This run uses the ASAP7 PDK with modified .lib files. The gates' delay, capacitance and power values were changed, so the results differ from those of the original ASAP7. The other PDK files (.lef, .gds, wire RC) are unchanged.

==> src/rtl/ask_fsk_framer_if.sv <==
// Byte handshake between a payload source and ask_fsk_framer.
//   tx_data  : payload byte, source -> framer
//   tx_valid : tx_data valid, source -> framer
//   tx_ready : framer can accept a byte, framer -> source
// master modport = byte source, slave modport = framer.
interface ask_fsk_framer_if;
  logic [7:0] tx_data;
  logic       tx_valid;
  logic       tx_ready;

  modport master (output tx_data, output tx_valid, input tx_ready);
  modport slave  (input tx_data, input tx_valid, output tx_ready);
endinterface

==> src/rtl/ask_fsk_framer.sv <==
// ask_fsk_framer: frames accepted bytes as preamble + sync byte + payload byte
// and serialises them MSB-first with a companion bit clock for the ASK-FSK
// transmitter. Frames always start on the first bit of a pair (phase=0) and
// have even length.
//
// Ports:
//   clk        : system clock
//   rst        : synchronous active-high reset
//   tx         : byte handshake (slave modport: tx_data, tx_valid in; tx_ready out)
//   bit_clk    : bit clock, rises mid-bit
//   bitstream  : serial frame data, IDLE_BIT between frames
//   busy       : byte accepted and frame not finished
//   frame_done : 1-cycle pulse when the last frame bit ends
//
// Optional feature macro: ASK_FSK_FRAMER_PARITY_EN
//   defined   -> even-parity bit plus one IDLE_BIT pad bit after the payload
//   undefined -> frame ends after the last payload bit
//
// PREAMBLE_BITS must not exceed 16 (the bit counter is 4 bits wide).
module ask_fsk_framer #(
  parameter int unsigned CLK_DIV       = 32,
  parameter int unsigned PREAMBLE_BITS = 8,
  parameter logic [7:0]  SYNC_WORD     = 8'hD5,
  parameter logic        IDLE_BIT      = 1'b0
) (
  input  logic             clk,
  input  logic             rst,
  ask_fsk_framer_if.slave  tx,
  output logic             bit_clk,
  output logic             bitstream,
  output logic             busy,
  output logic             frame_done
);

  localparam int unsigned DIV_W = $clog2(CLK_DIV);

  typedef enum logic [2:0] {
    S_IDLE,
    S_ALIGN,
    S_PREAMBLE,
    S_SYNC,
`ifdef ASK_FSK_FRAMER_PARITY_EN
    S_DATA,
    S_PARITY
`else
    S_DATA
`endif
  } state_t;

  state_t           state, state_n;
  logic [DIV_W-1:0] div, div_n;
  logic             phase;
  logic [3:0]       cnt, cnt_n;
  logic [7:0]       sh, sh_n;
  logic [7:0]       data_q, data_n;
  logic             bits_n;
  logic             done_n;
  logic             boundary;
  logic             accept;

  assign boundary = (div == DIV_W'(CLK_DIV - 1));
  assign accept   = tx.tx_valid & tx.tx_ready;

  // Next-state / next-bit logic. The state names the field of the bit
  // currently on bitstream; the next bit is loaded at each bit boundary.
  always_comb begin
    div_n   = boundary ? '0 : div + DIV_W'(1);
    state_n = state;
    cnt_n   = cnt;
    sh_n    = sh;
    data_n  = data_q;
    bits_n  = bitstream;
    done_n  = 1'b0;

    case (state)
      S_IDLE: begin
        bits_n = IDLE_BIT;
        if (accept) begin
          state_n = S_ALIGN;
          data_n  = tx.tx_data;
        end
      end

      // Wait for a boundary whose next bit is the first of a pair.
      S_ALIGN: begin
        if (boundary && phase) begin
          state_n = S_PREAMBLE;
          cnt_n   = 4'd0;
          bits_n  = 1'b1;
        end
      end

      S_PREAMBLE: begin
        if (boundary) begin
          if (cnt == 4'(PREAMBLE_BITS - 1)) begin
            state_n = S_SYNC;
            cnt_n   = 4'd0;
            bits_n  = SYNC_WORD[7];
            sh_n    = {SYNC_WORD[6:0], 1'b0};
          end else begin
            cnt_n  = cnt + 4'd1;
            bits_n = ~bitstream;
          end
        end
      end

      S_SYNC: begin
        if (boundary) begin
          if (cnt == 4'd7) begin
            state_n = S_DATA;
            cnt_n   = 4'd0;
            bits_n  = data_q[7];
            sh_n    = {data_q[6:0], 1'b0};
          end else begin
            cnt_n  = cnt + 4'd1;
            bits_n = sh[7];
            sh_n   = {sh[6:0], 1'b0};
          end
        end
      end

      S_DATA: begin
        if (boundary) begin
          if (cnt == 4'd7) begin
`ifdef ASK_FSK_FRAMER_PARITY_EN
            state_n = S_PARITY;
            cnt_n   = 4'd0;
            bits_n  = ^data_q;
`else
            state_n = S_IDLE;
            bits_n  = IDLE_BIT;
            done_n  = 1'b1;
`endif
          end else begin
            cnt_n  = cnt + 4'd1;
            bits_n = sh[7];
            sh_n   = {sh[6:0], 1'b0};
          end
        end
      end

`ifdef ASK_FSK_FRAMER_PARITY_EN
      // Parity bit, then one pad bit so the frame length stays even.
      S_PARITY: begin
        if (boundary) begin
          bits_n = IDLE_BIT;
          if (cnt == 4'd1) begin
            state_n = S_IDLE;
            done_n  = 1'b1;
          end else begin
            cnt_n = cnt + 4'd1;
          end
        end
      end
`endif

      default: begin
        state_n = S_IDLE;
        bits_n  = IDLE_BIT;
      end
    endcase
  end

  // State and registered outputs.
  always_ff @(posedge clk) begin
    if (rst) begin
      state       <= S_IDLE;
      div         <= '0;
      phase       <= 1'b0;
      cnt         <= 4'd0;
      sh          <= 8'd0;
      data_q      <= 8'd0;
      bit_clk     <= 1'b0;
      bitstream   <= IDLE_BIT;
      tx.tx_ready <= 1'b0;
      busy        <= 1'b0;
      frame_done  <= 1'b0;
    end else begin
      state       <= state_n;
      div         <= div_n;
      phase       <= boundary ? ~phase : phase;
      cnt         <= cnt_n;
      sh          <= sh_n;
      data_q      <= data_n;
      bit_clk     <= (div_n >= DIV_W'(CLK_DIV / 2));
      bitstream   <= bits_n;
      tx.tx_ready <= (state_n == S_IDLE);
      // Held through the frame_done cycle even though the FSM is back in IDLE.
      busy        <= (state_n != S_IDLE) | done_n;
      frame_done  <= done_n;
    end
  end

endmodule

==> src/flat_wrapper.sv <==
// flat-port wrapper written by rule: the top's interface ports become plain ports
module ask_fsk_framer_flat 
#(
  parameter int unsigned CLK_DIV       = 32,
  parameter int unsigned PREAMBLE_BITS = 8,
  parameter logic [7:0]  SYNC_WORD     = 8'hD5,
  parameter logic        IDLE_BIT      = 1'b0
)
  (clk, rst, bit_clk, bitstream, busy, frame_done, tx_tx_data, tx_tx_valid, tx_tx_ready);
  ask_fsk_framer_if tx_i ();
  input  logic clk;
  input  logic rst;
  output logic bit_clk;
  output logic bitstream;
  output logic busy;
  output logic frame_done;
  input wire logic [$bits(tx_i.tx_data)-1:0] tx_tx_data;
  input wire logic [$bits(tx_i.tx_valid)-1:0] tx_tx_valid;
  output wire logic [$bits(tx_i.tx_ready)-1:0] tx_tx_ready;
  assign tx_i.tx_data = tx_tx_data;
  assign tx_i.tx_valid = tx_tx_valid;
  assign tx_tx_ready = tx_i.tx_ready;
  ask_fsk_framer #(.CLK_DIV(CLK_DIV), .PREAMBLE_BITS(PREAMBLE_BITS), .SYNC_WORD(SYNC_WORD), .IDLE_BIT(IDLE_BIT)) u_core (.clk(clk), .rst(rst), .tx(tx_i), .bit_clk(bit_clk), .bitstream(bitstream), .busy(busy), .frame_done(frame_done));
endmodule
==> config.mk <==
export PLATFORM = asap7
export DESIGN_NAME = ask_fsk_framer_flat
export DESIGN_NICKNAME = d
export VERILOG_FILES = /design/src/rtl/ask_fsk_framer_if.sv /design/src/rtl/ask_fsk_framer.sv /design/src/flat_wrapper.sv
export SDC_FILE = /design/constraint.sdc
export NUM_CORES = 1
export LEC_CHECK = 0
export BC_NLDM_LIB_FILES = /design/modified/asap7sc7p5t_AO_RVT_FF_nldm_211120.lib /design/modified/asap7sc7p5t_INVBUF_RVT_FF_nldm_220122.lib /design/modified/asap7sc7p5t_OA_RVT_FF_nldm_211120.lib /design/modified/asap7sc7p5t_SIMPLE_RVT_FF_nldm_211120.lib /design/modified/asap7sc7p5t_SEQ_RVT_FF_nldm_220123.lib
export BUFFER_PORTS_ARGS = -buffer_cell BUFx2_ASAP7_75t_R
export CAP_MARGIN = 30
export CORE_MARGIN = 1
export CORE_UTILIZATION = 50
export CORNER = BC
export CTS_BUF_LIST = BUFx8_ASAP7_75t_R
export CTS_CLUSTER_SIZE = 28
export DETAILED_ROUTE_END_ITERATION = 12
export PLACE_DENSITY = 0.73
export REMOVE_ABC_BUFFERS = 1
export SETUP_SLACK_MARGIN = 10.0
export SLEW_MARGIN = 20
export SYNTH_ARGS = -nofsm -noshare
export SYNTH_HDL_FRONTEND = slang
export SYNTH_SLANG_ARGS = --single-unit
==> constraint.sdc <==
# times in ps, capacitances in fF
create_clock -name clk -period 130 [get_ports clk]
set_input_delay 19.5 -clock clk [delete_from_list [all_inputs] [get_ports clk]]
set_output_delay 19.5 -clock clk [all_outputs]
set_load 1 [all_outputs]
==> asap7_excerpts/config.mk <==
# From asap7/config.mk (excerpt)
# A value set with ?= is a default, which the design's own settings replace.
export DONT_USE_CELLS          = *x1p*_ASAP7* *xp*_ASAP7*
export DONT_USE_CELLS          += SDF* ICG*
export IO_PLACER_H             ?= M4
export IO_PLACER_V             ?= M5
export MIN_ROUTING_LAYER       ?= M2
export MIN_CLK_ROUTING_LAYER   ?= M4
export MAX_ROUTING_LAYER       ?= M7
==> asap7_excerpts/tech.lef <==
# From asap7/lef/asap7_tech_1x_201209.lef (excerpt)
LAYER M1
  TYPE ROUTING ;
  DIRECTION VERTICAL ;
  PITCH 0.036 ;
  WIDTH 0.018 ;
END M1
LAYER M2
  TYPE ROUTING ;
  DIRECTION HORIZONTAL ;
  WIDTH 0.018 ;
  PITCH 0.045 0.036 ;
END M2
LAYER M3
  TYPE ROUTING ;
  DIRECTION VERTICAL ;
  PITCH 0.036 ;
  WIDTH 0.018 ;
END M3
LAYER M4
  TYPE ROUTING ;
  DIRECTION HORIZONTAL ;
  PITCH 0.048 ;
  WIDTH 0.024 ;
END M4
LAYER M5
  TYPE ROUTING ;
  DIRECTION VERTICAL ;
  PITCH 0.048 ;
  WIDTH 0.024 ;
END M5
LAYER M6
  TYPE ROUTING ;
  DIRECTION HORIZONTAL ;
  PITCH 0.064 ;
  WIDTH 0.032 ;
END M6
LAYER M7
  TYPE ROUTING ;
  DIRECTION VERTICAL ;
  PITCH 0.064 ;
  WIDTH 0.032 ;
  TYPE ROUTING ;
  DIRECTION VERTICAL ;
END M7
# From asap7/lef/asap7sc7p5t_28_R_1x_220121a.lef (excerpt)
SITE asap7sc7p5t
  CLASS CORE ;
  SIZE 0.054 BY 0.270 ;
END asap7sc7p5t
==> asap7_excerpts/setRC.tcl <==
# From asap7/setRC.tcl (excerpt)
# Resistance in kohm and capacitance in fF, per um of wire. Final timing uses extracted values instead.
set_layer_rc -layer M2 -resistance 4.62311E-02 -capacitance 1.84542E-01
set_layer_rc -layer M3 -resistance 3.63251E-02 -capacitance 1.53955E-01
set_layer_rc -layer M4 -resistance 2.03083E-02 -capacitance 1.89434E-01
set_layer_rc -layer M5 -resistance 1.93005E-02 -capacitance 1.71593E-01
set_layer_rc -layer M6 -resistance 1.18619E-02 -capacitance 1.76146E-01
set_layer_rc -layer M7 -resistance 1.25311E-02 -capacitance 1.47030E-01
set_wire_rc -signal -resistance 3.23151E-02 -capacitance 1.73323E-01
set_wire_rc -clock -resistance 5.13971E-02 -capacitance 1.44549E-01
==> asap7_excerpts/modified/cells.lib <==
/* modified .lib (not the original values) */
/* An excerpt, not the whole library; the values are the modified ones that the flow read. It holds,
   for a selection of cell families, the type with the most instances after synthesis of run 1. It
   also covers part of the worst setup path after layout of run 1. Some of that path's arcs have
   their delay table, with only the index points near the path's slews and loads. Of an arc's
   conditions, only those that set its delay on the path are kept. The other tables are samples, cut
   to their first index points. All files have the units and conditions of the first. Other cells,
   attributes and tables are omitted. */
/* /design/modified/asap7sc7p5t_AO_RVT_FF_nldm_211120.lib (modified) */
library (asap7sc7p5t_AO_RVT_FF_nldm_211120) {
  delay_model : table_lookup;
  capacitive_load_unit (1,ff);
  leakage_power_unit : "1pW";
  time_unit : "1ps";
  voltage_unit : "1V";
  input_threshold_pct_fall : 50;
  input_threshold_pct_rise : 50;
  nom_voltage : 0.77;
  output_threshold_pct_fall : 50;
  output_threshold_pct_rise : 50;
  slew_lower_threshold_pct_fall : 10;
  slew_lower_threshold_pct_rise : 10;
  slew_upper_threshold_pct_fall : 90;
  slew_upper_threshold_pct_rise : 90;
  lu_table_template (delay_template_7x7_x1) {
    variable_1 : input_net_transition;
    variable_2 : total_output_net_capacitance;
  }
  power_lut_template (power_template_7x7_x1) {
    variable_1 : input_transition_time;
    variable_2 : total_output_net_capacitance;
  }
  cell (AO32x2_ASAP7_75t_R) {
    area : 0.13122;
    pin (Y) {
      direction : output;
      function : "(A1 * A2 * A3) + (B1 * B2)";
      timing () {
        related_pin : "A1";
        timing_sense : positive_unate;
        timing_type : combinational;
        when : "(A2 * A3 * !B1 * !B2)";
        cell_rise (delay_template_7x7_x1) {
          index_1 ("5, 10");
          index_2 ("2.88, 5.76, 11.52");
          values ( \
            "21.9987, 26.4934, 34.3428", \
            "23.2041, 27.701, 35.5546" \
          );
        }
      }
    }
    pin (A1) {
      direction : input;
      capacitance : 0.545064;
      rise_capacitance : 0.540595;
      fall_capacitance : 0.545064;
    }
    pin (A2) {
      direction : input;
      capacitance : 0.455458;
      rise_capacitance : 0.455458;
      fall_capacitance : 0.452525;
    }
    pin (A3) {
      direction : input;
      capacitance : 0.501699;
      rise_capacitance : 0.501699;
      fall_capacitance : 0.498187;
    }
    pin (B1) {
      direction : input;
      capacitance : 0.472738;
      rise_capacitance : 0.472738;
      fall_capacitance : 0.472585;
    }
    pin (B2) {
      direction : input;
      capacitance : 0.430322;
      rise_capacitance : 0.430322;
      fall_capacitance : 0.425692;
    }
  }
  cell (AOI211x1_ASAP7_75t_R) {
    area : 0.17496;
    leakage_power () {
      value : 37.5496;
    }
    pin (Y) {
      direction : output;
      function : "(!A1 * !B * !C) + (!A2 * !B * !C)";
      internal_power () {
        related_pin : "C";
        when : "(!A1 * !A2 * !B)";
        rise_power (power_template_7x7_x1) {
          index_1 ("5, 10");
          index_2 ("0.72, 1.44");
          values ( \
            "0.303004, 0.308287", \
            "0.296245, 0.299833" \
          );
        }
      }
    }
    pin (A1) {
      direction : input;
      capacitance : 0.888297;
      rise_capacitance : 0.879887;
      fall_capacitance : 0.888297;
    }
    pin (A2) {
      direction : input;
      capacitance : 0.96709;
      rise_capacitance : 0.951751;
      fall_capacitance : 0.96709;
    }
    pin (B) {
      direction : input;
      capacitance : 0.945821;
      rise_capacitance : 0.929999;
      fall_capacitance : 0.945821;
    }
    pin (C) {
      direction : input;
      capacitance : 1.02789;
      rise_capacitance : 1.02789;
      fall_capacitance : 1.02629;
    }
  }
}
/* /design/modified/asap7sc7p5t_INVBUF_RVT_FF_nldm_220122.lib (modified) */
library (asap7sc7p5t_INVBUF_RVT_FF_nldm_211120) {
  lu_table_template (delay_template_7x7_x1) {
    variable_1 : input_net_transition;
    variable_2 : total_output_net_capacitance;
  }
  cell (BUFx2_ASAP7_75t_R) {
    area : 0.0729;
    leakage_power () {
      value : 75.6714;
    }
    pin (Y) {
      direction : output;
      function : "A";
    }
    pin (A) {
      direction : input;
      capacitance : 0.507797;
      rise_capacitance : 0.507797;
      fall_capacitance : 0.507501;
    }
  }
  cell (BUFx3_ASAP7_75t_R) {
    area : 0.08748;
    pin (Y) {
      direction : output;
      function : "A";
      timing () {
        related_pin : "A";
        timing_sense : positive_unate;
        timing_type : combinational;
        cell_fall (delay_template_7x7_x1) {
          index_1 ("10, 20, 40");
          index_2 ("2.88, 5.76");
          values ( \
            "10.0105, 11.7718", \
            "12.0128, 13.7774", \
            "15.0758, 16.9186" \
          );
        }
      }
    }
    pin (A) {
      direction : input;
      capacitance : 0.610291;
      rise_capacitance : 0.610162;
      fall_capacitance : 0.610291;
    }
  }
  cell (INVx1_ASAP7_75t_R) {
    area : 0.04374;
    leakage_power () {
      value : 38.8133;
    }
    pin (Y) {
      direction : output;
      function : "!A";
      timing () {
        related_pin : "A";
        timing_sense : negative_unate;
        timing_type : combinational;
        cell_rise (delay_template_7x7_x1) {
          index_1 ("5, 10, 20");
          index_2 ("0.72, 1.44, 2.88");
          values ( \
            "4.63325, 6.39499, 9.84474", \
            "5.95176, 7.89517, 11.3294", \
            "7.81771, 10.3991, 14.4669" \
          );
        }
      }
    }
    pin (A) {
      direction : input;
      capacitance : 0.60167;
      rise_capacitance : 0.601637;
      fall_capacitance : 0.60167;
    }
  }
}
/* /design/modified/asap7sc7p5t_OA_RVT_FF_nldm_211120.lib (modified) */
library (asap7sc7p5t_OA_RVT_FF_nldm_211120) {
  lu_table_template (delay_template_7x7_x1) {
    variable_1 : input_net_transition;
    variable_2 : total_output_net_capacitance;
  }
  cell (OA211x2_ASAP7_75t_R) {
    area : 0.11664;
    leakage_power () {
      value : 119.758;
    }
    pin (Y) {
      direction : output;
      function : "(A1 * B * C) + (A2 * B * C)";
    }
    pin (A1) {
      direction : input;
      capacitance : 0.487049;
      rise_capacitance : 0.482975;
      fall_capacitance : 0.487049;
    }
    pin (A2) {
      direction : input;
      capacitance : 0.513377;
      rise_capacitance : 0.51306;
      fall_capacitance : 0.513377;
    }
    pin (B) {
      direction : input;
      capacitance : 0.393315;
      rise_capacitance : 0.393315;
      fall_capacitance : 0.387262;
    }
    pin (C) {
      direction : input;
      capacitance : 0.402535;
      rise_capacitance : 0.402535;
      fall_capacitance : 0.395228;
    }
  }
  cell (OAI21x1_ASAP7_75t_R) {
    area : 0.11664;
    pin (Y) {
      direction : output;
      function : "(!A1 * !A2) + (!B)";
      timing () {
        related_pin : "B";
        timing_sense : negative_unate;
        timing_type : combinational;
        when : "(!A1 * A2)";
        cell_fall (delay_template_7x7_x1) {
          index_1 ("5, 10, 20");
          index_2 ("0.72, 1.44");
          values ( \
            "7.37728, 9.14012", \
            "8.95173, 10.7723", \
            "11.1204, 13.4997" \
          );
        }
      }
    }
    pin (A1) {
      direction : input;
      capacitance : 1.11529;
      rise_capacitance : 1.11529;
      fall_capacitance : 1.10243;
    }
    pin (A2) {
      direction : input;
      capacitance : 0.971028;
      rise_capacitance : 0.969849;
      fall_capacitance : 0.971028;
    }
    pin (B) {
      direction : input;
      capacitance : 1.241;
      rise_capacitance : 1.24044;
      fall_capacitance : 1.241;
    }
  }
}
/* /design/modified/asap7sc7p5t_SIMPLE_RVT_FF_nldm_211120.lib (modified) */
library (asap7sc7p5t_SIMPLE_RVT_FF_nldm_250407) {
  lu_table_template (delay_template_7x7) {
    variable_1 : input_net_transition;
    variable_2 : total_output_net_capacitance;
  }
  power_lut_template (power_template_7x7) {
    variable_1 : input_transition_time;
    variable_2 : total_output_net_capacitance;
  }
  cell (AND2x2_ASAP7_75t_R) {
    area : 0.08748;
    cell_leakage_power : 60.3171;
    leakage_power () {
      value : 60.3171;
    }
    pin (Y) {
      direction : output;
      function : "(A * B)";
      timing () {
        related_pin : "A";
        timing_sense : positive_unate;
        timing_type : combinational;
        cell_rise (delay_template_7x7) {
          index_1 ("5, 10");
          index_2 ("1.44, 2.88");
          values ( \
            "9.96866, 11.6756", \
            "10.634, 12.3393" \
          );
        }
      }
    }
    pin (A) {
      direction : input;
      capacitance : 0.51463;
      rise_capacitance : 0.51463;
      fall_capacitance : 0.504355;
    }
    pin (B) {
      direction : input;
      capacitance : 0.52508;
      rise_capacitance : 0.524286;
      fall_capacitance : 0.52508;
    }
  }
  cell (NAND2x1_ASAP7_75t_R) {
    area : 0.08748;
    cell_leakage_power : 43.8137;
    leakage_power () {
      value : 43.8137;
    }
    pin (Y) {
      direction : output;
      function : "(!A) + (!B)";
      timing () {
        related_pin : "A";
        timing_sense : negative_unate;
        timing_type : combinational;
        cell_rise (delay_template_7x7) {
          index_1 ("5, 10, 20");
          index_2 ("0.72, 1.44, 2.88");
          values ( \
            "6.4366, 8.09848, 11.3289", \
            "7.797, 9.46881, 12.7212", \
            "10.2043, 12.1934, 15.5741" \
          );
        }
      }
      internal_power () {
        related_pin : "B";
        rise_power (power_template_7x7) {
          index_1 ("5, 10");
          index_2 ("0.72, 1.44, 2.88");
          values ( \
            "0.261582, 0.285994, 0.30833", \
            "0.238578, 0.259758, 0.284393" \
          );
        }
      }
    }
    pin (A) {
      direction : input;
      capacitance : 0.971082;
      rise_capacitance : 0.971082;
      fall_capacitance : 0.940779;
    }
    pin (B) {
      direction : input;
      capacitance : 0.972495;
      rise_capacitance : 0.971046;
      fall_capacitance : 0.972495;
    }
  }
  cell (NOR2x1_ASAP7_75t_R) {
    area : 0.08748;
    cell_leakage_power : 33.0285;
    leakage_power () {
      value : 33.0285;
    }
    pin (Y) {
      direction : output;
      function : "(!A * !B)";
    }
    pin (A) {
      direction : input;
      capacitance : 0.762608;
      rise_capacitance : 0.736925;
      fall_capacitance : 0.762608;
    }
    pin (B) {
      direction : input;
      capacitance : 0.772933;
      rise_capacitance : 0.772933;
      fall_capacitance : 0.771561;
    }
  }
  cell (NOR2x2_ASAP7_75t_R) {
    area : 0.1458;
    pin (Y) {
      direction : output;
      function : "(!A * !B)";
      timing () {
        related_pin : "B";
        timing_sense : negative_unate;
        timing_type : combinational;
        cell_rise (delay_template_7x7) {
          index_1 ("5, 10");
          index_2 ("1.44, 2.88");
          values ( \
            "5.60295, 7.42395", \
            "6.88192, 8.81315" \
          );
        }
      }
    }
    pin (A) {
      direction : input;
      capacitance : 1.47582;
      rise_capacitance : 1.42715;
      fall_capacitance : 1.47582;
    }
    pin (B) {
      direction : input;
      capacitance : 1.55861;
      rise_capacitance : 1.55861;
      fall_capacitance : 1.55565;
    }
  }
  cell (OR3x1_ASAP7_75t_R) {
    area : 0.08748;
    cell_leakage_power : 61.1576;
    leakage_power () {
      value : 61.1576;
    }
    pin (Y) {
      direction : output;
      function : "(A) + (B) + (C)";
    }
    pin (A) {
      direction : input;
      capacitance : 0.568715;
      rise_capacitance : 0.568715;
      fall_capacitance : 0.567646;
    }
    pin (B) {
      direction : input;
      capacitance : 0.533473;
      rise_capacitance : 0.52327;
      fall_capacitance : 0.533473;
    }
    pin (C) {
      direction : input;
      capacitance : 0.562253;
      rise_capacitance : 0.550852;
      fall_capacitance : 0.562253;
    }
  }
  cell (OR5x1_ASAP7_75t_R) {
    area : 0.11664;
    pin (Y) {
      direction : output;
      function : "(A) + (B) + (C) + (D) + (E)";
      timing () {
        related_pin : "D";
        timing_sense : positive_unate;
        timing_type : combinational;
        cell_fall (delay_template_7x7) {
          index_1 ("10, 20");
          index_2 ("0.72, 1.44");
          values ( \
            "32.9073, 36.1792", \
            "34.6102, 37.882" \
          );
        }
      }
    }
    pin (A) {
      direction : input;
      capacitance : 0.493586;
      rise_capacitance : 0.493586;
      fall_capacitance : 0.491929;
    }
    pin (B) {
      direction : input;
      capacitance : 0.454556;
      rise_capacitance : 0.444643;
      fall_capacitance : 0.454556;
    }
    pin (C) {
      direction : input;
      capacitance : 0.452812;
      rise_capacitance : 0.442418;
      fall_capacitance : 0.452812;
    }
    pin (D) {
      direction : input;
      capacitance : 0.453166;
      rise_capacitance : 0.441964;
      fall_capacitance : 0.453166;
    }
    pin (E) {
      direction : input;
      capacitance : 0.488635;
      rise_capacitance : 0.47672;
      fall_capacitance : 0.488635;
    }
  }
  cell (XNOR2x2_ASAP7_75t_R) {
    area : 0.16038;
    cell_leakage_power : 97.25;
    leakage_power () {
      value : 97.25;
    }
    pin (Y) {
      direction : output;
      function : "(A * B) + (!A * !B)";
      timing () {
        related_pin : "A";
        timing_sense : non_unate;
        timing_type : combinational;
        cell_rise (delay_template_7x7) {
          index_1 ("5, 10, 20");
          index_2 ("1.44, 2.88, 5.76");
          values ( \
            "18.6618, 20.7024, 24.3662", \
            "19.7016, 21.7472, 25.4072", \
            "21.5216, 23.5645, 27.234" \
          );
        }
      }
    }
    pin (A) {
      direction : input;
      capacitance : 0.963194;
      rise_capacitance : 0.957489;
      fall_capacitance : 0.963194;
    }
    pin (B) {
      direction : input;
      capacitance : 0.902763;
      rise_capacitance : 0.902763;
      fall_capacitance : 0.817213;
    }
  }
}
/* /design/modified/asap7sc7p5t_SEQ_RVT_FF_nldm_220123.lib (modified) */
library (asap7sc7p5t_SEQ_RVT_FF_nldm_220123) {
  lu_table_template (delay_template_7x7) {
    variable_1 : input_net_transition;
    variable_2 : total_output_net_capacitance;
  }
  power_lut_template (passive_power_template_7x1) {
    variable_1 : input_transition_time;
  }
  cell (DFFHQNx1_ASAP7_75t_R) {
    area : 0.2916;
    leakage_power () {
      value : 132.614;
    }
    pin (QN) {
      direction : output;
      function : "IQN";
      timing () {
        related_pin : "CLK";
        timing_sense : non_unate;
        timing_type : rising_edge;
        cell_fall (delay_template_7x7) {
          index_1 ("5, 10");
          index_2 ("1.44, 2.88, 5.76");
          values ( \
            "22.1892, 25.7706, 31.2638", \
            "23.1366, 26.7189, 32.2115" \
          );
        }
      }
    }
    pin (CLK) {
      direction : input;
      capacitance : 0.485469;
      rise_capacitance : 0.481228;
      fall_capacitance : 0.485469;
      internal_power () {
        when : "(!D * !QN)";
        fall_power (passive_power_template_7x1) {
          index_1 ("5, 10, 20");
          values ( \
            "0.620447, 0.615439, 0.610982" \
          );
        }
      }
    }
    pin (D) {
      direction : input;
      capacitance : 0.577855;
      rise_capacitance : 0.577855;
      fall_capacitance : 0.575908;
    }
    ff (IQN,IQNN) {
      clocked_on : "CLK";
      next_state : "!D";
    }
  }
}
The following results are with the modified .lib, not the original.
== The excerpt's cells in the synthesized netlist of run 1 ==
{| class="wikitable"
|+ Instances and area
! library cell !! count !! area of all instances (um^2)
|-
| DFFHQNx1 || 32 || 9.331
|-
| INVx1 || 21 || 0.919
|-
| NAND2x1 || 19 || 1.662
|-
| NOR2x1 || 13 || 1.137
|-
| OA211x2 || 12 || 1.400
|-
| AOI211x1 || 10 || 1.750
|-
| OR3x1 || 8 || 0.700
|-
| BUFx2 || 8 || 0.583
|-
| AND2x2 || 7 || 0.612
|-
| OAI21x1 || 3 || 0.350
|-
| BUFx3 || 3 || 0.262
|-
| XNOR2x2 || 1 || 0.160
|-
| NOR2x2 || 1 || 0.146
|-
| AO32x2 || 1 || 0.131
|-
| OR5x1 || 1 || 0.117
|-
| types not in the excerpt (16) || 46 || 5.278
|-
| all cells || 186 || 24.538
|}

== Worst setup path after layout of run 1, arc by arc ==
Extracted parasitics: loads include the wires, and delays are computed at the effective capacitance, not at the whole load.

* Path type: reg-to-reg
* Launch clock arrival: 22.6 ps

{| class="wikitable"
|+ Arc by arc
! library cell !! pins !! edges !! input wire delay (ps) !! input slew (ps) !! fanout !! output load (fF) !! cell delay (ps)
|-
| DFFHQNx1 || CLK->QN || rise->fall || 0.0 || 7.6 || 3 || 2.06 || 24.2
|-
| OR5x1 || D->Y || fall->fall || 0.2 || 13.1 || 1 || 0.79 || 33.7
|-
| BUFx3 || A->Y || fall->fall || 0.1 || 11.9 || 5 || 4.00 || 10.9
|-
| BUFx6f || A->Y || fall->fall || 0.2 || 6.9 || 2 || 2.34 || 7.8
|-
| NOR2x2 || B->Y || fall->rise || 0.2 || 3.5 || 1 || 0.66 || 4.2
|-
| AO32x2 || A1->Y || rise->rise || 0.1 || 4.9 || 3 || 3.09 || 22.1
|-
| OAI21x1 || B->Y || rise->fall || 0.6 || 15.6 || 1 || 0.53 || 9.6
|-
| OA211x2 || B->Y || fall->fall || 0.0 || 10.8 || 1 || 0.63 || 29.6
|}

* Arrival time: 166.1 ps
* Data required time: 149.3 ps
* Setup slack: -16.8 ps

The following results are with the modified .lib, not the original.
==> run_results.csv, run 1 <==
group,metric,value,unit
run_status,outcome,"finished, violations left",
run_status,violations,"setup timing",
grt,busiest_layer,"M2",
grt,globalRoutem4Util,2.03,%
synth,synth_largest_area_cell,"DFFHQNx1",
sta,report.final.hold_viol_count,0,
sta,finClkSkew,1.29,ps
floorplan,die_area,81.1,um^2
drt,wl_m2,181,um
pwr,internal-power,0.643,mW
synth,synth_top_area_share,38.0,%
synth,ys_async_sr_fraction,0,%
synth,synth_area_per_cell,0.132,um^2
sta,worstMarginPinSlew,56.8,ps
sta,period_needed,147,ps
placement,place_ws,-22.0,ps
pwr,power_density,25800,nW/um^2
synth,seq_area_frac_synth,38.0,%
placement,io_buffers,15,
clock_network,clk_latency,23,ps
hold_path,hold_class,"in -> reg",
pwr,p_seq_share,42.4,%
grt,grt_max_degree,15,
drt,wl_m4,34,um
placement,dp_hpwl,346,um
grt,grt_use_total,8.29,%
synth,ys_ff_latch,32,
pwr,swShare,24.7,%
synth,dominantRegCellSynth,"DFFHQNx1",
setup_path,path_cells,"OR5x1, BUFx3, BUFx6f, NOR2x2, AO32x2, OAI21x1, OA211x2",
synth,synthTopCellsByArea,"DFFHQNx1 (38%), AOI211x1 (7.1%), NAND2x1 (6.8%), OA211x2 (5.7%), NOR2x1 (4.6%)",
finish,drive_above_1_share,50.2,%
sta,relSlewSlack,82.2,%
sta,finalSetupViolCount,18,
grt,grt_overflow_total,0,
floorplan,fp.dieW,9.01,um
pwr,p_leak,21.0,nW
sta,max_freq,6810,MHz
grt,grt_pass1_wl,832,um
drt,wl_m3,273,um
job,max_cap_violations,0,
finish,syn_to_final_growth,35.1,%
clock_network,cts.reportedPaths.clkPinSlew,8,ps
setup_path,cpPeakStageDelay,34,ps
clock_network,clock_tree.root_cell,"BUFx8",
setup_path,required,149,ps
clock_network,cts_max_level,2,
grt,grt.m2_usage,17.8,%
floorplan,die_y,9.01,um
clock_network,numCtsBuffers,5,
finish,nFillCells,240,
floorplan,core,47.0,um^2
drt,ant_nets,0,
synth,netlist_area,24.5,um^2
clock_network,cts_sinks,32,
setup_path,end_kind,"register",
placement,gpl.final_weighted_congestion,0.496,
drt,routed_wl,504,um
sta,drv_slew,0,
synth,ys_top_cells_by_count,"DFFHQNx1 (32), INVx1 (21), NAND2x1 (19), NOR2x1 (13), OA211x2 (12)",
pwr,clkPwrFrac,40.2,%
drt,viasPerCell,6.31,
drt,routedWlPerCell,1.65,um
grt,grtUsagem3,17.5,%
synth,synth_cell_type_count,31,
clock_network,holdBufCountCts,0,
floorplan,ios,16,
setup_path,critPathArrivalTime,166,ps
drt,drtIter0Drc,24,
finish,final_nets,265,
setup_path,path_class,"reg -> reg",
finish,diodes,0,
synth,yosysWarnings,1,
sta,layout_setup_ws,-16.8,ps
drt,vias,1925,
setup_path,crit_path_start_kind,"register",
sta,rsz0062_at_grt,"yes",
sta,fin_tns_setup,-230,ps
setup_path,crit_fanout,5,
grt,grt_pass1_vias,1831,
floorplan,rows,25,
synth,syn-instance-count,186,
drt,first_pass_iters,4,
clock_network,cts_tree,"built",
pwr,vdd_drop_max,6.12,mV
setup_path,crit_slowest_cell,"OR5x1",
drt,drc_errors,0,
pwr,comb_power_share,17.4,%
pwr,p_sw,0.211,mW
pwr,finalPower,0.855,mW
floorplan,start_util,52.2,%
clock_network,cts.path.max_buffers,2,
synth,yosysMostFrequentCell,"DFFHQNx1",
sta,layout_worst_path_cycle_share,113,%
[state kept, by name (all words and copies together), names as in the netlist]
register            cells
u_core.busy             1
u_core.state            3
u_core.div              4
u_core.bitstream        1
u_core.cnt              4
u_core.frame_done       1
u_core.bit_clk          1
u_core.phase            1
u_core.tx.tx_ready      1
u_core.sh               7
u_core.data_q           8
[critical path: cells and delay by family (launching register included)]
family / cells / cell delay [ps]
buf+inv: 2 / 19
simple gates: 2 / 38
flops: 1 / 24
compound gates: 3 / 61
[final timing paths]
path | startpoint | endpoint | slack, ps | cells past startpoint
setup / recovery | u_core.div[0] | u_core.sh[1] | -17 | 7
hold / removal | rst | u_core.sh[2] | 18 | 3
setup reg to reg | u_core.div[0] | u_core.sh[1] | -17 | 7
hold reg to reg | u_core.bitstream | u_core.bitstream | 29 | 1
[placed cells by master, fill, tap and decap left out, drive strengths merged, types with 3 or more instances in the layout]
cell type and count:
AO21 9, DFFHQN 32, NOR2 14, AND3 6, OA21 6, NAND2 19, AND4 3, INV 26
OR3 8, AOI211 10, OAI21 3, OA222 3, OA211 12, AOI21 3, BUF 77, OA22 3
OR4 4, AND2 7
[what timing repair did]
item                                    CTS  global route
resized for setup                         5             7
gates cloned                              1             0
endpoints found under the setup margin   23            26
setup buffers                            14             6
pin swaps                                20            19
[routing by layer]
layer | vias up | share of wire, %
M7 | - | 0
M6 | 0 | 0
M5 | 0 | 2.8
M4 | 17 | 6.7
M3 | 94 | 54
M2 | 1027 | 36
M1 | 787 | -
[power groups by stage]
stage                     Combinational (mW)  Sequential (mW)  Clock (mW)
after floorplan                       0.0768            0.368           0
after global placement                 0.131            0.366           0
after detailed placement               0.132            0.367           0
after CTS                              0.141            0.361       0.347
after global routing                   0.154            0.363       0.359
final                                  0.149            0.362       0.344
[per-stage QoR]
step	cells	utilization (%)	hold slack [ps]	area, um^2
floorplan	175	-	17.3	23.7
global placement	276	62.9	29.0	29.6
detailed placement	276	62.9	29.1	29.6
CTS	299	68.7	17.8	32.3
global route	305	70.5	18.4	33.1
finish	305	70.5	18.0	33.1
[layout make-up]
cell class / instances / area (um^2) / area share (%)
clock inverters: 3 / 0.190 / 0.572
well taps: 50 / 1.46 / 4.40
inverters: 23 / 1.04 / 3.12
multi-input cells: 120 / 13.8 / 41.7
flip-flops and latches: 32 / 9.33 / 28.2
clock buffers: 5 / 0.875 / 2.64
repair buffers: 72 / 6.44 / 19.4
[logic make-up after synthesis]
logic type | count (synthesis) | share of synthesized area, %
and+or+nand+nor | 65 | 25.1
AOI/OAI and AO/OA | 53 | 27.9
buffers and inverters | 34 | 7.66
DFF | 32 | 38.0
xor gates and xnor gates | 2 | 1.31
(Power assumes the default switching activity.)
==> inputs of run 2 (changes only) <==
Settings changed: SKIP_LAST_GASP set to 1.
The following results are with the modified .lib, not the original.
==> run 2 against run 1 <==
The run still ends with setup timing unresolved. Critical path type unchanged. Critical endpoint unchanged. Sequential power hardly changed. Clock skew is 0.28 ps lower. Non-clock buffer count stayed put. Largest cell class unchanged.
==> run_results.csv, run 2 (same netlist as run 1, synthesis figures left out) <==
group,metric,value,unit
drt,routedWlPerCell,1.66,um
finish,mostFrequentLayoutCells,"BUFx3 (49), DFFHQNx1 (32), INVx1 (22)",
sta,whs,18.5,ps
grt,grt_pass1_vias,1823,
drt,wl_m3,271,um
drt,wl_m2,179,um
clock_network,cts_sinks,32,
clock_network,cts.reportedPaths.clkPinSlew,7,ps
floorplan,rows,25,
drt,drc_errors,0,
clock_network,clk_latency,22,ps
clock_network,clock_tree.root_cell,"BUFx8",
finish,largestRegisters,"u_core.data_q x8, u_core.sh x7",
pwr,power_density,25800,nW/um^2
sta,layout_setup_ws,-16.6,ps
job,max_cap_violations,0,
sta,period_needed,147,ps
sta,finClkSkew,1.00,ps
sta,finalSetupViolCount,18,
floorplan,die_area,81.1,um^2
setup_path,critPathArrivalTime,166,ps
setup_path,crit_slowest_cell,"OR5x1",
setup_path,path_class,"reg -> reg",
clock_network,cts_tree,"built",
grt,grt_use_total,8.29,%
sta,fin_tns_setup,-222,ps
drt,viasPerCell,6.39,
grt,grt_pass1_wl,831,um
floorplan,start_util,52.2,%
drt,ant_nets,0,
run_status,outcome,"finished, violations left",
floorplan,ios,16,
drt,vias,1950,
setup_path,path_cells,"OR5x1, BUFx3, BUFx6f, NOR2x2, AO32x2, OAI21x1, OA211x2",
drt,wl_m4,40,um
placement,io_buffers,15,
sta,report.final.hold_viol_count,0,
sta,max_freq,6820,MHz
finish,syn_to_final_growth,34.8,%
clock_network,cts_max_level,2,
clock_network,numCtsBuffers,5,
finish,instances_no_fill,305,
sta,relSlewSlack,81.6,%
grt,grt_max_degree,15,
floorplan,core,47.0,um^2
drt,first_pass_iters,3,
finish,largest_register,"u_core.data_q",
placement,dp_hpwl,346,um
setup_path,end_kind,"register",
setup_path,cpPeakStageDelay,34,ps
pwr,vdd_drop_max,6.12,mV
finish,post-route-util,70.4,%
finish,layout_commonest_cell,"BUFx3",
hold_path,hold_class,"in -> reg",
setup_path,crit_fanout,5,
finish,drive_above_1_share,49.8,%
placement,place_ws,-22.0,ps
drt,drtIter0Drc,29,
setup_path,required,149,ps
placement,gpl.final_weighted_congestion,0.496,
sta,layout_worst_path_cycle_share,113,%
finish,nFillCells,241,
sta,worstMarginPinSlew,58.8,ps
finish,final_nets,265,
clock_network,cts.path.max_buffers,2,
sta,rsz0062_at_grt,"yes",
floorplan,die_y,9.01,um
run_status,violations,"setup timing",
floorplan,fp.dieW,9.01,um
sta,drv_slew,0,
grt,grt_overflow_total,0,
finish,diodes,0,
pwr,p_leak,20.9,nW
finish,largest_register_ffs,8,
setup_path,crit_path_start_kind,"register",
placement,placedCellCount,276,
drt,routed_wl,505,um
run 2: final cells by class:
cell class              count  area [um^2]  area share [%]
inverters                  23         1.04            3.13
clock buffers               5        0.875            2.64
repair buffers             72         6.44            19.5
multi-input cells         120         13.7            41.6
flip-flops and latches     32         9.33            28.2
clock inverters             3        0.190           0.573
well taps                  50         1.46            4.41
run 2: final timing paths:
path	cells past startpoint	startpoint	slack, ps	endpoint
setup / recovery	7	u_core.div[0]	-17	u_core.sh[1]
hold / removal	3	rst	19	u_core.sh[4]
setup reg to reg	7	u_core.div[0]	-17	u_core.sh[1]
hold reg to reg	1	u_core.bitstream	29	u_core.bitstream
run 2: what timing repair did:
item                       in CTS  in global routing
hold buffers                    0                  0
setup buffers                  14                  6
pin swaps                      14                 19
gates resized for setup         4                  7
setup endpoints to repair      23                 26
gates cloned                    1                  0
run 2: layer usage:
layer | vias to the layer above | part of all wire, % | GRT usage [%]
M1 | 787 | - | -
M2 | 1034 | 35 | 18.0
M3 | 112 | 54 | 17.3
M4 | 17 | 7.9 | 2.03
M5 | 0 | 2.8 | 2.84
M6 | 0 | 0 | 0
M7 | - | 0 | 0
run 2: critical path, delay by kind of cell, from the launching register on:
| kind | cells | cell delay, ps |
|---|---|---|
| simple gates | 2 | 38 |
| compound gates | 3 | 61 |
| flops | 1 | 24 |
| buf+inv | 2 | 19 |
run 2: where the power goes:
group	switching [mW]	internal [mW]
Clock	0.130	0.214
Sequential	0.0159	0.346
Combinational	0.0648	0.0827
run 2: per-stage QoR:
step / cell area [um^2] / power, mW
detailed placement: 29.6 / 0.499
CTS: 32.2 / 0.848
global route: 33.1 / 0.875
global placement: 29.6 / 0.497
finish: 33.1 / 0.854
floorplan: 23.7 / 0.445
==> inputs of run 3 (changes only) <==
Settings changed: BUFFER_PORTS_ARGS -buffer_cell BUFx2_ASAP7_75t_R to -buffer_cell BUFx4_ASAP7_75t_R.
The following results are with the modified .lib, not the original.
==> run 3 against run 2 <==
The flow still finishes with violations (setup timing). Routed wire length grew 8.5%. Final area grew 6.2%. Via count grew 2.2%. Power grew 2.9%. Worst setup slack gained 3.8 ps. Sequential power is essentially flat. Sequential share of layout area shrank 1.6 points. Critical path depth is the same. Register-to-register slack gained 4 ps. Critical path type unchanged.
==> run_results.csv, run 3 (same netlist as run 1, synthesis figures left out) <==
group,metric,value,unit
run_status,outcome,"finished, violations left",
grt,grt_use_total,8.88,%
sta,rsz0062_at_grt,"yes",
grt,grt_pass1_wl,892,um
job,max_cap_violations,0,
drt,wl_m2,192,um
clock_network,cts_max_level,2,
placement,placed_cell_area,30.0,um^2
hold_path,min_to,"u_core.sh[5]",
finish,post-route-util,74.7,%
finish,mostFrequentLayoutCells,"BUFx3 (45), DFFHQNx1 (31), INVx1 (22)",
placement,gpl.final_weighted_congestion,0.500,
sta,worstMarginPinSlew,52.1,ps
drt,routedWlPerCell,1.77,um
pwr,comb_power_share,19.4,%
setup_path,crit_fanout,5,
pwr,internal-power,0.661,mW
setup_path,end_kind,"register",
sta,fin_tns_setup,-124,ps
drt,ant_nets,0,
finish,diodes,0,
floorplan,fp.dieW,9.01,um
pwr,vdd_drop_max,8.18,mV
floorplan,ios,16,
sta,max_freq,7000,MHz
finish,layout_commonest_cell,"BUFx3",
finish,largest_register_ffs,8,
sta,period_needed,143,ps
sta,report.final.hold_viol_count,0,
pwr,p_seq_share,41.2,%
clock_network,numCtsBuffers,5,
finish,drive_above_1_share,53.7,%
sta,layout_worst_path_cycle_share,110,%
clock_network,cts.path.max_buffers,2,
floorplan,core,47.0,um^2
placement,dp_hpwl,362,um
drt,drtIter0Drc,55,
clock_network,cts.reportedPaths.clkPinSlew,8,ps
finish,syn_to_final_growth,43.1,%
sta,finClkSkew,1.61,ps
clock_network,clock_tree.root_cell,"BUFx8",
finish,finish.instance_area,35.1,um^2
finish,final_nets,269,
sta,whs,13.1,ps
sta,relSlewSlack,83.7,%
setup_path,rr_endpoint,"u_core.bitstream",
pwr,p_sw,0.218,mW
drt,viasPerCell,6.45,
clock_network,cts_sinks,32,
finish,largestRegisters,"u_core.data_q x8, u_core.sh x7",
run_status,violations,"setup timing",
finish,nFillCells,213,
hold_path,hold_class,"in -> reg",
floorplan,start_util,52.2,%
hold_path,min_from,"rst",
drt,routed_wl,548,um
drt,wl_m3,288,um
hold_path,whs_path_depth,2,
placement,io_buffers,15,
clock_network,clk_latency,23,ps
pwr,finalPower,0.879,mW
pwr,swShare,24.8,%
grt,grt_pass1_vias,1962,
grt,grt_overflow_total,0,
setup_path,critPathArrivalTime,158,ps
floorplan,rows,25,
drt,first_pass_iters,4,
setup_path,reg2reg_setup_slack,-13,ps
setup_path,crit_path_start_kind,"register",
grt,grt_max_degree,17,
pwr,clkPwrFrac,39.5,%
sta,layout_setup_ws,-12.8,ps
drt,drc_errors,0,
setup_path,path_class,"reg -> reg",
finish,largest_register,"u_core.data_q",
clock_network,cts_tree,"built",
sta,finalSetupViolCount,17,
floorplan,die_area,81.1,um^2
setup_path,r2r_start,"u_core.div[0]",
pwr,p_leak,23.5,nW
setup_path,reg2reg_depth,7,
pwr,power_density,25000,nW/um^2
floorplan,die_y,9.01,um
setup_path,required,145,ps
sta,drv_slew,0,
drt,wl_m4,50,um
drt,vias,1992,
run 3: cell count changes in the layout (fill, tap and decap cells not counted), sizes merged:
cell / change
BUF: +4
run 3: worst max-delay path, stage by stage (launching register included):
cell and delay [ps]:
DFFHQNx1 24, OR5x1 32, BUFx3 11, BUFx6f 8, OA211x2 24, AO21x1 18
BUFx3 9, AOI211x1 8
run 3: layout make-up:
class                           instances  area, um^2  area share [%]
Clock buffer                            5       0.875            2.49
Clock inverter                          3       0.190           0.540
Inverter                               23        1.04            2.95
Multi-Input combinational cell        120        14.3            40.6
Sequential cell                        32        9.35            26.6
Tap cell                               50        1.46            4.15
Timing Repair Buffer                   76        7.96            22.7
run 3: metal layers:
layer  track usage, %  share of wire [%]  vias to the layer above
M3               19.2                 53                      121
M1                  -                  -                      795
M4               2.19                9.1                       24
M6                  0                  0                        0
M7                  0                  0                        -
M5               2.84                2.9                        0
M2               18.7                 35                     1052
run 3: worst max path at each step:
stage                       end            from  slack [ps]  cells after the start
6_report       u_core.bitstream   u_core.div[0]         -13                      7
5_1_grt         u_core.state[0]   u_core.div[0]         -15                      6
4_1_cts        u_core.bitstream   u_core.div[0]         -12                      7
3_5_place_dp    u_core.state[0]   u_core.div[3]         -18                      6
3_3_place_gp    u_core.state[0]   u_core.div[3]         -17                      6
2_1_floorplan      u_core.sh[1]  u_core.bit_clk         -43                      5
run 3: power groups by stage:
| stage | logic (mW) | registers, mW | clock network, mW |
|---|---|---|---|
| 2_1_floorplan | 0.0768 | 0.368 | 0 |
| 3_3_place_gp | 0.140 | 0.366 | 0 |
| 3_5_place_dp | 0.142 | 0.366 | 0 |
| 4_1_cts | 0.157 | 0.360 | 0.348 |
| 5_1_grt | 0.176 | 0.362 | 0.363 |
| 6_report | 0.170 | 0.362 | 0.347 |
run 3: timing repair:
item | in CTS | in global routing
endpoints found under the setup margin | 26 | 26
gates resized for setup | 32 | 6
hold buffers | 0 | 0
gates cloned | 1 | 1
setup buffers | 18 | 4
pin swaps | 27 | 5
run 3: through the flow:
stage	setup WS, ps	instances
2_1_floorplan	-43.2	175
3_3_place_gp	-17.1	277
3_5_place_dp	-18.5	277
4_1_cts	-11.9	304
5_1_grt	-14.9	309
6_report	-12.8	309
